**config.mk**
```make
export PLATFORM = asap7
export DESIGN_NAME = dmem_arbiter
export DESIGN_NICKNAME = d
export VERILOG_FILES = /design/src/rtl/dmem_arbiter.sv
export SDC_FILE = /design/constraint.sdc
export NUM_CORES = 1
export LEC_CHECK = 0
export CAP_MARGIN = 20
export CORE_MARGIN = 1
export CORE_UTILIZATION = 63
export CORNER = BC
export DETAILED_ROUTE_END_ITERATION = 16
export DONT_BUFFER_PORTS = 1
export PLACE_DENSITY = 0.81
export SLEW_MARGIN = 20
export SYNTH_ARGS = -nofsm -noshare
export SYNTH_HDL_FRONTEND = slang
export SYNTH_SLANG_ARGS = --single-unit
```
**constraint.sdc**
```tcl
# times in ps, capacitances in fF
create_clock -name clk -period 200 [get_ports clk]
set_input_delay 10 -clock clk [delete_from_list [all_inputs] [get_ports clk]]
set_output_delay 10 -clock clk [all_outputs]
set_load 2 [all_outputs]
```
**src/rtl/dmem_arbiter.sv**
```systemverilog
// dmem_arbiter: two-port round-robin arbiter in front of the word-aligned data memory.
// Port 0 is the CPU load/store unit and port 1 is the debug/DMA loader.
// An access takes one IDLE cycle to arbitrate and latch the request, then one ACCESS
// cycle that drives the memory from registered state. Read data returns one cycle later.
// Optional build macro DMEM_ARB_ALIGN_CHECK_EN: misaligned accesses are granted but
// suppressed at the memory, flagged with m<n>_err, and misaligned reads return zero.

module dmem_arbiter #(
  parameter int ADDR_W = 32,
  parameter int DATA_W = 32,
  parameter int CNT_W  = 16
) (
  input  logic              clk,
  input  logic              rst_n,

  input  logic              m0_req,
  input  logic              m0_we,
  input  logic [ADDR_W-1:0] m0_addr,
  input  logic [DATA_W-1:0] m0_wdata,
  output logic              m0_gnt,
  output logic              m0_rvalid,
  output logic [DATA_W-1:0] m0_rdata,
  output logic              m0_err,

  input  logic              m1_req,
  input  logic              m1_we,
  input  logic [ADDR_W-1:0] m1_addr,
  input  logic [DATA_W-1:0] m1_wdata,
  output logic              m1_gnt,
  output logic              m1_rvalid,
  output logic [DATA_W-1:0] m1_rdata,
  output logic              m1_err,

  output logic [ADDR_W-1:0] mem_access_addr,
  output logic [DATA_W-1:0] mem_in,
  output logic              mem_write_en,
  output logic              mem_read_en,
  input  logic [DATA_W-1:0] mem_out,

  output logic [CNT_W-1:0]  conflict_cnt
);

  typedef enum logic {
    IDLE   = 1'b0,
    ACCESS = 1'b1
  } state_t;

  state_t            state;
  state_t            state_nxt;

  // Winner of the most recent arbitration; resets to 1 so port 0 wins the first tie.
  logic              last_grant;

  // Request captured in IDLE and replayed to memory during ACCESS.
  logic              sel_q;
  logic              we_q;
  logic [ADDR_W-1:0] addr_q;
  logic [DATA_W-1:0] wdata_q;

  logic              take;
  logic              sel_nxt;
  logic              in_access;
  logic              misaligned;
  logic              rd_fire;
  logic [DATA_W-1:0] rd_data;

`ifdef DMEM_ARB_ALIGN_CHECK_EN
  assign misaligned = (addr_q[1:0] != 2'b00);
`else
  assign misaligned = 1'b0;
`endif

  // State register: IDLE after reset, otherwise follow the next-state logic.
  always_ff @(posedge clk or negedge rst_n) begin
    if (!rst_n) begin
      state <= IDLE;
    end else begin
      state <= state_nxt;
    end
  end

  // Arbitration and sequencing: pick a winner in IDLE, always leave ACCESS after one cycle.
  always_comb begin
    state_nxt = state;
    sel_nxt   = sel_q;
    take      = 1'b0;
    case (state)
      IDLE: begin
        if (m0_req || m1_req) begin
          take      = 1'b1;
          sel_nxt   = (m0_req && m1_req) ? ~last_grant : m1_req;
          state_nxt = ACCESS;
        end
      end
      ACCESS: begin
        state_nxt = IDLE;
      end
      default: begin
        state_nxt = IDLE;
      end
    endcase
  end

  // Memory strobes, grants and error pulses come only from registered state.
  always_comb begin
    in_access       = (state == ACCESS);
    mem_access_addr = addr_q;
    mem_in          = wdata_q;
    mem_write_en    = in_access & we_q & ~misaligned;
    mem_read_en     = in_access & ~we_q & ~misaligned;
    m0_gnt          = in_access & ~sel_q;
    m1_gnt          = in_access & sel_q;
    m0_err          = in_access & ~sel_q & misaligned;
    m1_err          = in_access & sel_q & misaligned;
    rd_fire         = in_access & ~we_q;
    rd_data         = misaligned ? '0 : mem_out;
  end

  // Latch the winning request and remember who won for the next tie.
  always_ff @(posedge clk or negedge rst_n) begin
    if (!rst_n) begin
      last_grant <= 1'b1;
      sel_q      <= 1'b0;
      we_q       <= 1'b0;
      addr_q     <= '0;
      wdata_q    <= '0;
    end else if (take) begin
      last_grant <= sel_nxt;
      sel_q      <= sel_nxt;
      we_q       <= sel_nxt ? m1_we    : m0_we;
      addr_q     <= sel_nxt ? m1_addr  : m0_addr;
      wdata_q    <= sel_nxt ? m1_wdata : m0_wdata;
    end
  end

  // Read response: capture memory data at the end of ACCESS and pulse rvalid for one cycle.
  always_ff @(posedge clk or negedge rst_n) begin
    if (!rst_n) begin
      m0_rvalid <= 1'b0;
      m1_rvalid <= 1'b0;
      m0_rdata  <= '0;
      m1_rdata  <= '0;
    end else begin
      m0_rvalid <= rd_fire & ~sel_q;
      m1_rvalid <= rd_fire & sel_q;
      if (rd_fire && !sel_q) begin
        m0_rdata <= rd_data;
      end
      if (rd_fire && sel_q) begin
        m1_rdata <= rd_data;
      end
    end
  end

  // Saturating count of IDLE cycles in which both ports were requesting.
  always_ff @(posedge clk or negedge rst_n) begin
    if (!rst_n) begin
      conflict_cnt <= '0;
    end else if ((state == IDLE) && m0_req && m1_req && (conflict_cnt != '1)) begin
      conflict_cnt <= conflict_cnt + CNT_W'(1);
    end
  end

endmodule

```
# Yosys cells after proc, flatten, opt, wreduce, memory -nomap -nowiden
# Index checks and enable logic that the tools add are counted.
dict set report word_totals {
  regBits 150
  wordCells 40
}
dict set report classes {
  n_addsub 1
  n_eq_ne 1
  muxes 9
  bitwise 10
  reduce_logical 8
}
# cell n
set ops {}
lappend ops {{two-way mux 32 bit} 2}
lappend ops {{adder 16 x 1 -> 16 bit (second input constant)} 1}
lappend ops {{inequality test 16 bit (second input constant)} 1}
lappend ops {{AND 1 bit} 6}
lappend ops {{logical AND 1 bit} 6}
lappend ops {{two-way mux 1 bit} 6}
lappend ops {{inverter 1 bit} 4}
lappend ops {{one-hot mux 1 bit (2 select lines)} 1}
lappend ops {{logical NOT 1 bit} 1}
lappend ops {{logical OR 1 bit} 1}

# Depth between registers and ports, before layout
# Gate-level depths: netlist (run 1).
dict set report depth {
  word_depth 5
  mapped_depth 7
}

# Worst setup path before layout (run 1)
# Ideal clock, no wire load.
dict set report synth_path {
  path_type {reg2reg}
  start {register conflict_cnt[2]}
  end {register conflict_cnt[13]}
  setup_ps 15.3
  t_arrival_ps 163.8
  required_ps 184.7
  path_slack_ps 20.9
  path_stages_with_launch 6
  path_cell_list {DFFASRHQNx1 -> OR4x1 -> OR2x2 -> BUFx6f -> OR5x1 -> XNOR2x1}
}
dict set report synth_between {
  elab_chain_len 2
  elab_cells_between_ends 3
}
# item line
set synth_rtl {}
lappend synth_rtl {{start, declared} 40} ;# output logic [CNT_W-1:0] conflict_cnt
lappend synth_rtl {{start signal, assigned} 160} ;# conflict_cnt <= conflict_cnt + CNT_W'(1);
lappend synth_rtl {{parallel branches: the longest is 2 deep, another holds adder 16 x 1 -> 16 bit} n/a}
# Parallel ways; which one is timed is not known.
# A chain may end at the register's enable or synchronous reset.

# Final worst setup path (run 1)
dict set report layout_path {
  start {register state, in the netlist in_access}
  end {register wdata_q[4], in the netlist mem_in[4]}
}
dict set report layout_between {
  elab_chain_len 2
  elab_cells_between_ends 3
}
# item line
set layout_rtl {}
lappend layout_rtl {{start, declared} 48} ;# state_t state;
lappend layout_rtl {{start signal, assigned} 78} ;# state <= state_nxt;
lappend layout_rtl {{two-way mux 1 bit} 87} ;# case (state)
lappend layout_rtl {{two-way mux 32 bit} 132} ;# wdata_q <= sel_nxt ? m1_wdata : m0_wdata;
lappend layout_rtl {{end signal, assigned} 132}
lappend layout_rtl {{end, declared} 58} ;# logic [DATA_W-1:0] wdata_q;
# Several ways; a longest one is shown, not always the timed one.

==> flow_summary.ini, run 1 <==
[worst_setup_path]
cp_slowest_cell = DFFASRHQNx1
start_kind = flop
cp.buffers_inverters = 3
path_cells = AND2x4, BUFx4f, OA211x2, AO21x1, BUFx2, OA21x2, BUFx2
worstPathRequired_ps = 257
worstSetupPathType = flop to flop
cp-end-kind = flop
crit_top_cell = BUFx2
cp_max_fo = 30
crit_family = compound AO/OA/AOI/OAI gates
worstPathArrival_ps = 257
slowest_delay_ps = 48

[yosys]
synth_top_area_share_pct = 50.7
yosysWarnings = 1
synthFlopType = DFFASRHQNx1
yosysSeqAreaShare_pct = 50.7
synthTopCellsByCount = INVx1 (152), DFFASRHQNx1 (150), AO21x1 (128), OA21x2 (68), NAND2x1 (66)
ys_seq_elements = 150
synthArstFlopShare_pct = 100
yosysUniqueCellTypes = 32
synth_most_common_cell = INVx1
synthTopCellsByArea = DFFASRHQNx1 (51%), AO21x1 (10%), OA211x2 (6.8%), OA21x2 (6.2%), INVx1 (5.9%)
synth_area_um2 = 112
synth_cells = 809
synth_largest_area_cell = DFFASRHQNx1
avgSynthCellArea_um2 = 0.139

[clock_network]
root_buffer = BUFx4
cts_max_path_buffers = 2
h-tree-depth = 4
clk_pin_slew_ps = 14
cts_inserted_buffers = 17
worstSkewPairLatency_ps = 63
clock-sinks = 150
cts_tree = built

[power]
p_leak_nw = 79.6
switching_share_pct = 37.3
p_comb_share_pct = 41.3
seq_power_share_pct = 37.7
powerDensity_nw_per_um2 = 30800
p_switching_mw = 1.84
ir_drop_mv = 11.7
p_clk_share_pct = 21.1
power.internal_mw = 3.09

[floorplanning]
num_rows = 49
start_util_pct = 63.8
core-area_um2 = 176
die_h_um = 15.3
io_pins = 318
dieArea_um2 = 235
die_w_um = 15.3

[finish]
num-nets-final = 1588
fillers = 491
instances_no_fill = 1533
multiInputGateArea_um2 = 43.9
antenna_cells = 0
seqCellArea_um2 = 56.9
drive_above_1_share_pct = 50.3
area_growth_pct = 42.4
final_cell_area_um2 = 160

[sta]
finalHoldViolCount = 24
fin_crit_sh_pct = 100
tightest_slew_ps = 145
finalCriticalPeriod_ps = 200
worst_hold_slack_ps = -3.98
fmax_ghz = 4.99
slew-limit-headroom_pct = 54.6
final-max-slew-violation-count = 0
skew_ps = 3.73
fin_ws_ps = -0.270
setup_tns_ps = -0.270
finalSetupViolCount = 1

[grt]
grt_overflow_total = 0
grt_max_degree = 150
first_global_vias = 8413
grt_usage_pct = 14.9
grt_pass1_wl_um = 4380

[place]
dpl_cell_area_um2 = 120
dp_hpwl_um = 1810
dp_slack_ps = 18.3
gp_congestion = 0.577
dp.cells = 1029
io_buffer_count = 0

[status]
status = finished with violations
violations = negative hold slack, negative setup slack

[drt]
drt-initial-drc-count = 380
wl_per_cell_um = 2.56
wl_m2_um = 909
m3_length_um = 2000
firstDrtPassIters = 5
via_per_inst = 7.26
drc = 0
vias = 11100
dr_wl_m4_um = 705
routed_wirelength_um = 3920
detail-route-antenna-nets = 0

[min_path]
hold_path_class = input pin to flop

[run]
drv_cap = 0
-- flip-flops by register name (all words and copies together) (netlist names), 16 cells and up --
name and flops:
m1_rdata 32, m0_rdata 32, mem_in 32, conflict_cnt 16, mem_access_addr 32
-- repair_timing --
| action | in CTS | in global routing |
|---|---|---|
| hold buffers | 215 | 256 |
| setup buffers | 0 | 0 |
| hold endpoints to repair | 288 | 132 |
| endpoints found under the setup margin | 0 | 20 |
-- cell type report --
type                    count  area share (%)
clock inverters            13           0.730
multi-input cells         445            27.5
clock buffers              19            2.26
repair buffers            504            23.8
inverters                 152            4.16
well taps                  98            1.79
flip-flops and latches    150            35.6
tie cells                 152            4.16
-- power by group through the flow --
stage | Clock [mW] | Sequential [mW] | Combinational (mW)
global route | 1.06 | 1.86 | 2.09
finish | 1.04 | 1.85 | 2.03
floorplan | 0 | 1.82 | 1.35
global placement | 0 | 1.83 | 1.50
CTS | 1.03 | 1.82 | 1.79
detailed placement | 0 | 1.83 | 1.51
-- final timing paths --
kind                            depth (start not counted)  slack (ps)                   to             start
worst max-delay path                                    7        -0.3            mem_in[4]         in_access
min in group asynchronous                               6           7           last_grant             rst_n
max in group asynchronous                               7          86  mem_access_addr[29]             rst_n
worst min register to register                          1          41     conflict_cnt[15]  conflict_cnt[15]
worst min-delay path                                    4          -4           mem_in[30]      m1_wdata[30]
worst max register to register                          7        -0.3            mem_in[4]         in_access
-- tightest hold or removal path: cells and delay by family --
| kind | cells | cell delay (ps) |
|---|---|---|
| buf+inv | 1 | 11 |
| compound gates | 3 | 51 |
-- layout by cell type (no fill, tap or decap), types with 16 or more instances in the layout --
master,instances
BUFx2,470
INVx1,152
DFFASRHQNx1,150
TIEHIx1,150
AO21x1,128
OA21x2,68
NAND2x1,66
OA211x2,65
NOR2x1,35
AND2x2,35
BUFx3,24
BUFx10,16
-- metal layers --
layer | GRT usage (%) | share of wire [%] | vias to the layer above
M2 | 30.8 | 23 | 5541
M1 | - | - | 3669
M3 | 29.6 | 51 | 1597
M4 | 7.29 | 18 | 315
M7 | 0 | 0.051 | -
M5 | 5.88 | 7.8 | 8
M6 | 0 | 0.077 | 4
-- kinds of logic after synthesis --
| kind of cell | Yosys count | share of synthesized area (%) |
|---|---|---|
| XOR/XNOR | 10 | 1.52 |
| buffers and inverters | 212 | 10.1 |
| flip-flops | 150 | 50.7 |
| other | 2 | 0.0780 |
| AND/OR/NAND/NOR | 166 | 13.8 |
| AO/OA/AOI/OAI | 269 | 23.8 |
-- through the flow --
step	power, mW	utilization [%]	hold WS, ps
finish	4.92	90.9	-3.98
global route	5.01	90.9	-4.79
CTS	4.63	80.1	-37.0
detailed placement	3.35	68.3	0.946
global placement	3.33	68.3	0.953
floorplan	3.17	-	-15.8
Note: power is estimated with default switching activity, not from simulation.
==> run 2: changes to the inputs <==
==> constraint.sdc (replaced) <==
# times in ps, capacitances in fF
create_clock -name clk -period 200 [get_ports clk]
set_input_delay 30 -clock clk [delete_from_list [all_inputs] [get_ports clk]]
set_output_delay 30 -clock clk [all_outputs]
set_load 2 [all_outputs]
==> run 2 against run 1 <==
Effect of this change: the flow finishes with violations (max-slew violations); total power shrank 4.0%; sequential power barely moved; combinational power down 8%; sequential cell count did not move; die area did not move; clock skew barely moved; first-iteration DRC count down 1.3%; highest routed layer is now M6.
==> flow_summary.ini, run 2 (same netlist as run 1, synthesis figures left out) <==
[status]
status = finished with violations
violations = max-slew violations

[drt]
wl_m2_um = 808
routed_wirelength_um = 3050
drt-initial-drc-count = 375
dr_wl_m4_um = 550
wl_per_cell_um = 2.30
detail-route-antenna-nets = 0
m3_length_um = 1500
via_per_inst = 7.05
firstDrtPassIters = 4
vias = 9336
drc = 0

[finish]
area_growth_pct = 28.5
antenna_cells = 0
final_common_cell = BUFx2
multiInputGateArea_um2 = 43.9
final_cell_mix = BUFx2 (263), INVx1 (152), DFFASRHQNx1 (150), TIEHIx1 (150), AO21x1 (128)
utilization_pct = 82.0
fillers = 701
final_cell_area_um2 = 144
seqCellArea_um2 = 56.9
num-nets-final = 1379
instances_no_fill = 1324
drive_above_1_share_pct = 41.8

[floorplanning]
die_h_um = 15.3
die_w_um = 15.3
io_pins = 318
core-area_um2 = 176
num_rows = 49
start_util_pct = 63.8
dieArea_um2 = 235

[clock_network]
root_buffer = BUFx4
clock-sinks = 150
cts_tree = built
h-tree-depth = 4
cts_inserted_buffers = 17
cts_setup_buffers = 0
cts_max_path_buffers = 2
clk_pin_slew_ps = 13
worstSkewPairLatency_ps = 63

[power]
seq_power_share_pct = 39.0
switching_share_pct = 36.3
ir_drop_mv = 10.3
p_comb_share_pct = 39.3
power.internal_mw = 3.01
p_clk_share_pct = 21.7
powerDensity_nw_per_um2 = 32800
p_leak_nw = 69.9
p_switching_mw = 1.72

[grt]
gr-max-usage-layer = M2
grtUsagem4_pct = 7.38
use_m3_pct = 29.8
grt_max_degree = 151
first_global_vias = 8327
globalRoutem2Util_pct = 30.6
grt_usage_pct = 14.8
grt_pass1_wl_um = 4370
grt_overflow_total = 0

[place]
dp.cells = 1029
dp_hpwl_um = 1810
io_buffer_count = 0
gp_congestion = 0.577
dpl_cell_area_um2 = 120

[sta]
tightest_slew_ps = 513
final-max-slew-violation-count = 109
skew_ps = 3.75
fmax_ghz = 5.15
slew-limit-headroom_pct = -60.4
worst_hold_slack_ps = 3.29
finalCriticalPeriod_ps = 194
setup_tns_ps = 0
rsz0062_at_grt = false
finalHoldViolCount = 0
fin_crit_sh_pct = 97.0
finalSetupViolCount = 0

[worst_setup_path]
worstPathArrival_ps = 251
worstSetupPathType = flop to flop
cp_slowest_cell = DFFASRHQNx1
path_cells = BUFx3, INVx1, AND3x2, BUFx4f, NOR2x1, AO21x1, BUFx2
start_kind = flop
cp-end-kind = flop
slowest_delay_ps = 48
worstPathRequired_ps = 257
cp_max_fo = 18

[min_path]
hold_path_class = input pin to async pin

[run]
drv_cap = 0
-- run 2: cell count changes in the layout (fill, tap and decap cells not counted) --
| cell | change |
|---|---|
| BUFx2 | -207 |
| BUFx8 | -1 |
| BUFx16f | -1 |
| BUFx6f | -1 |
| BUFx4f | +1 |
-- run 2: worst paths after layout --
path | start | end | slack [ps] | cells after the start
hold / removal | rst_n | m1_rdata[16] | 3 | 4
min in group clk | mem_out[28] | m0_rdata[28] | 3 | 5
setup / recovery | in_access | m0_rdata[13] | 6 | 7
hold reg to reg | conflict_cnt[15] | conflict_cnt[15] | 41 | 1
max in group asynchronous | rst_n | m0_rdata[20] | 31 | 4
setup reg to reg | in_access | m0_rdata[13] | 6 | 7
-- run 2: critical path: cells and delay by family (launching register included) --
family                 cells  cell delay (ps)
flip-flops                 1               48
AO/OA/AOI/OAI              1               17
AND/OR/NAND/NOR            2               45
buffers and inverters      4               74
-- run 2: metrics by stage --
stage	power, mW	setup slack, ps
final	4.73	6.01
after global routing	4.83	0.175
after CTS	4.61	7.71
after detailed placement	3.35	18.3
after global placement	3.33	19.7
after floorplan	3.17	20.9
-- run 2: final cells by class --
type / instances / area share (%)
sequential: 150 / 39.4
inverter: 152 / 4.61
timing repair buffer: 295 / 15.6
tap: 98 / 1.98
clock buffer: 19 / 2.51
clock inverter: 13 / 0.809
multi-input combinational: 445 / 30.4
tie: 152 / 4.61
-- run 2: repair_timing --
action / 4_1_cts / 5_1_grt
endpoints found under the setup margin: 0 / 14
hold buffers: 213 / 50
endpoints found under the hold margin: 285 / 30
-- run 2: metal layers --
layer / vias up / part of all wire, %
M7: - / 0
M1: 3251 / -
M6: 0 / 0.033
M3: 1121 / 49
M2: 4753 / 27
M5: 2 / 6.1
M4: 209 / 18
-- run 2: power groups by stage --
stage | combinational [mW] | clock (mW) | sequential [mW]
4_1_cts | 1.77 | 1.03 | 1.82
3_5_place_dp | 1.51 | 0 | 1.83
6_report | 1.86 | 1.03 | 1.84
3_3_place_gp | 1.50 | 0 | 1.83
2_1_floorplan | 1.35 | 0 | 1.82
5_1_grt | 1.92 | 1.06 | 1.85
==> run 3: changes to the inputs <==
==> constraint.sdc (replaced) <==
# times in ps, capacitances in fF
create_clock -name clk -period 220 [get_ports clk]
set_input_delay 33 -clock clk [delete_from_list [all_inputs] [get_ports clk]]
set_output_delay 33 -clock clk [all_outputs]
set_load 2 [all_outputs]
==> run 3 against run 2 <==
Effect of this change: fmax decreased by 6.0%; utilization decreased by 0.12 points; critical path depth decreased by 1; non-clock buffer count decreased by 11; worst hold slack got worse by 8.1 ps; sequential cell count unchanged; the flow finishes with violations (negative hold slack); setup slack improved by 7.5 ps; critical endpoint is now mem_access_addr[7]; register-to-register slack improved by 8 ps.
==> flow_summary.ini, run 3 (same netlist as run 1, synthesis figures left out) <==
[worst_setup_path]
r2r_end = mem_access_addr[7]
start_kind = flop
worstPathRequired_ps = 276
cp_max_fo = 37
reg2reg_from = in_access
slowest_delay_ps = 45
reg2reg_depth = 6
cp_slowest_cell = DFFASRHQNx1
cp-end-kind = flop
setup.worst_path.start = in_access
rrSetupSlack_ps = 14
worstSetupPathType = flop to flop
worstPathArrival_ps = 263
path_cells = AND2x4, BUFx6f, OA211x2, AO21x1, BUFx2, OA21x2

[power]
powerDensity_nw_per_um2 = 30300
p_leak_nw = 69.9
ir_drop_mv = 12.2

[grt]
grt_usage_pct = 14.4
grt_overflow_total = 0
first_global_vias = 8386
grt_max_degree = 151
grt_pass1_wl_um = 4240

[clock_network]
clk_pin_slew_ps = 13
cts_max_path_buffers = 2
cts_tree = built
clock-sinks = 150
h-tree-depth = 4
postCtsHoldBufs = 212
cts_setup_buffers = 0
root_buffer = BUFx4
cts_inserted_buffers = 17
worstSkewPairLatency_ps = 62

[sta]
finalSetupViolCount = 0
tightest_slew_ps = 310
final-max-slew-violation-count = 0
fmax_ghz = 4.84
skew_ps = 3.82
setup_tns_ps = 0
rsz0062_at_grt = false
worst_hold_slack_ps = -4.83
finalHoldViolCount = 11
fin_ws_ps = 13.5
fin_crit_sh_pct = 93.9
finalCriticalPeriod_ps = 206
slew-limit-headroom_pct = 3.02

[place]
dp_hpwl_um = 1790
dp_slack_ps = 37.6
gp_congestion = 0.580
dpl_cell_area_um2 = 119
io_buffer_count = 0

[run]
drv_cap = 0

[drt]
drt-initial-drc-count = 250
routed_wirelength_um = 2930
vias = 9096
via_per_inst = 6.93
detail-route-antenna-nets = 0
wl_per_cell_um = 2.23
drc = 0
firstDrtPassIters = 4

[floorplanning]
die_h_um = 15.3
die_w_um = 15.3
num_rows = 49
core-area_um2 = 176
start_util_pct = 63.8
dieArea_um2 = 235
io_pins = 318

[status]
violations = negative hold slack
status = finished with violations

[finish]
utilization_pct = 81.9
area_growth_pct = 28.3
final_common_cell = BUFx2
final_cell_area_um2 = 144
drive_above_1_share_pct = 41.3
antenna_cells = 0
final_cell_mix = BUFx2 (263), INVx1 (152), DFFASRHQNx1 (150), TIEHIx1 (150), AO21x1 (128)
num-nets-final = 1368

[min_path]
hold_path_class = input pin to async pin
==> run 3: layout make-up <==
type / count / area (µm²)
tie cells: 152 / 6.65
multi-input cells: 445 / 43.9
clock inverters: 7 / 0.685
fillers: 692 / 31.8
repair buffers: 284 / 21.6
well taps: 98 / 2.86
inverters: 152 / 6.65
clock buffers: 25 / 4.78
flip-flops and latches: 150 / 56.9
==> run 3: layer usage <==
metal / routed length [µm] / GRT usage, % / vias up
M5: 208 / 6.06 / 4
M2: 765 / 28.7 / 4688
M1: - / - / 3227
M3: 1440 / 29.0 / 963
M6: 1 / 0 / 0
M4: 510 / 7.39 / 214
M7: 0 / 0 / -
==> run 3: worst max path at each step <==
| stage | cells past startpoint | to | slack [ps] |
|---|---|---|---|
| 6_report | 6 | mem_access_addr[7] | 14 |
| 5_1_grt | 6 | mem_access_addr[7] | 14 |
| 4_1_cts | 3 | mem_read_en | 24 |
| 3_5_place_dp | 4 | conflict_cnt[13] | 38 |
| 3_3_place_gp | 4 | conflict_cnt[1] | 39 |
| 2_1_floorplan | 5 | conflict_cnt[13] | 41 |
==> run 3: power by group <==
part	switching, mW	internal [mW]
Sequential	0.245	1.44
Combinational	0.858	0.787
Clock	0.420	0.618
Total	1.52	2.84
==> run 3: metrics by stage <==
| stage | power (mW) | hold slack (ps) | std cells |
|---|---|---|---|
| 6_report | 4.37 | -4.83 | 1313 |
| 3_3_place_gp | 3.00 | 24.0 | 1018 |
| 5_1_grt | 4.47 | 0.0445 | 1313 |
| 3_5_place_dp | 3.02 | 24.0 | 1018 |
| 2_1_floorplan | 2.88 | 7.21 | 959 |
| 4_1_cts | 4.28 | -13.4 | 1262 |
==> run 3: worst max-delay path: cells and delay by family, from the launching register on <==
family                 cells  cell delay, ps
AO/OA/AOI/OAI              3              71
buffers and inverters      2              38
flip-flops                 1              45
AND/OR/NAND/NOR            1              29
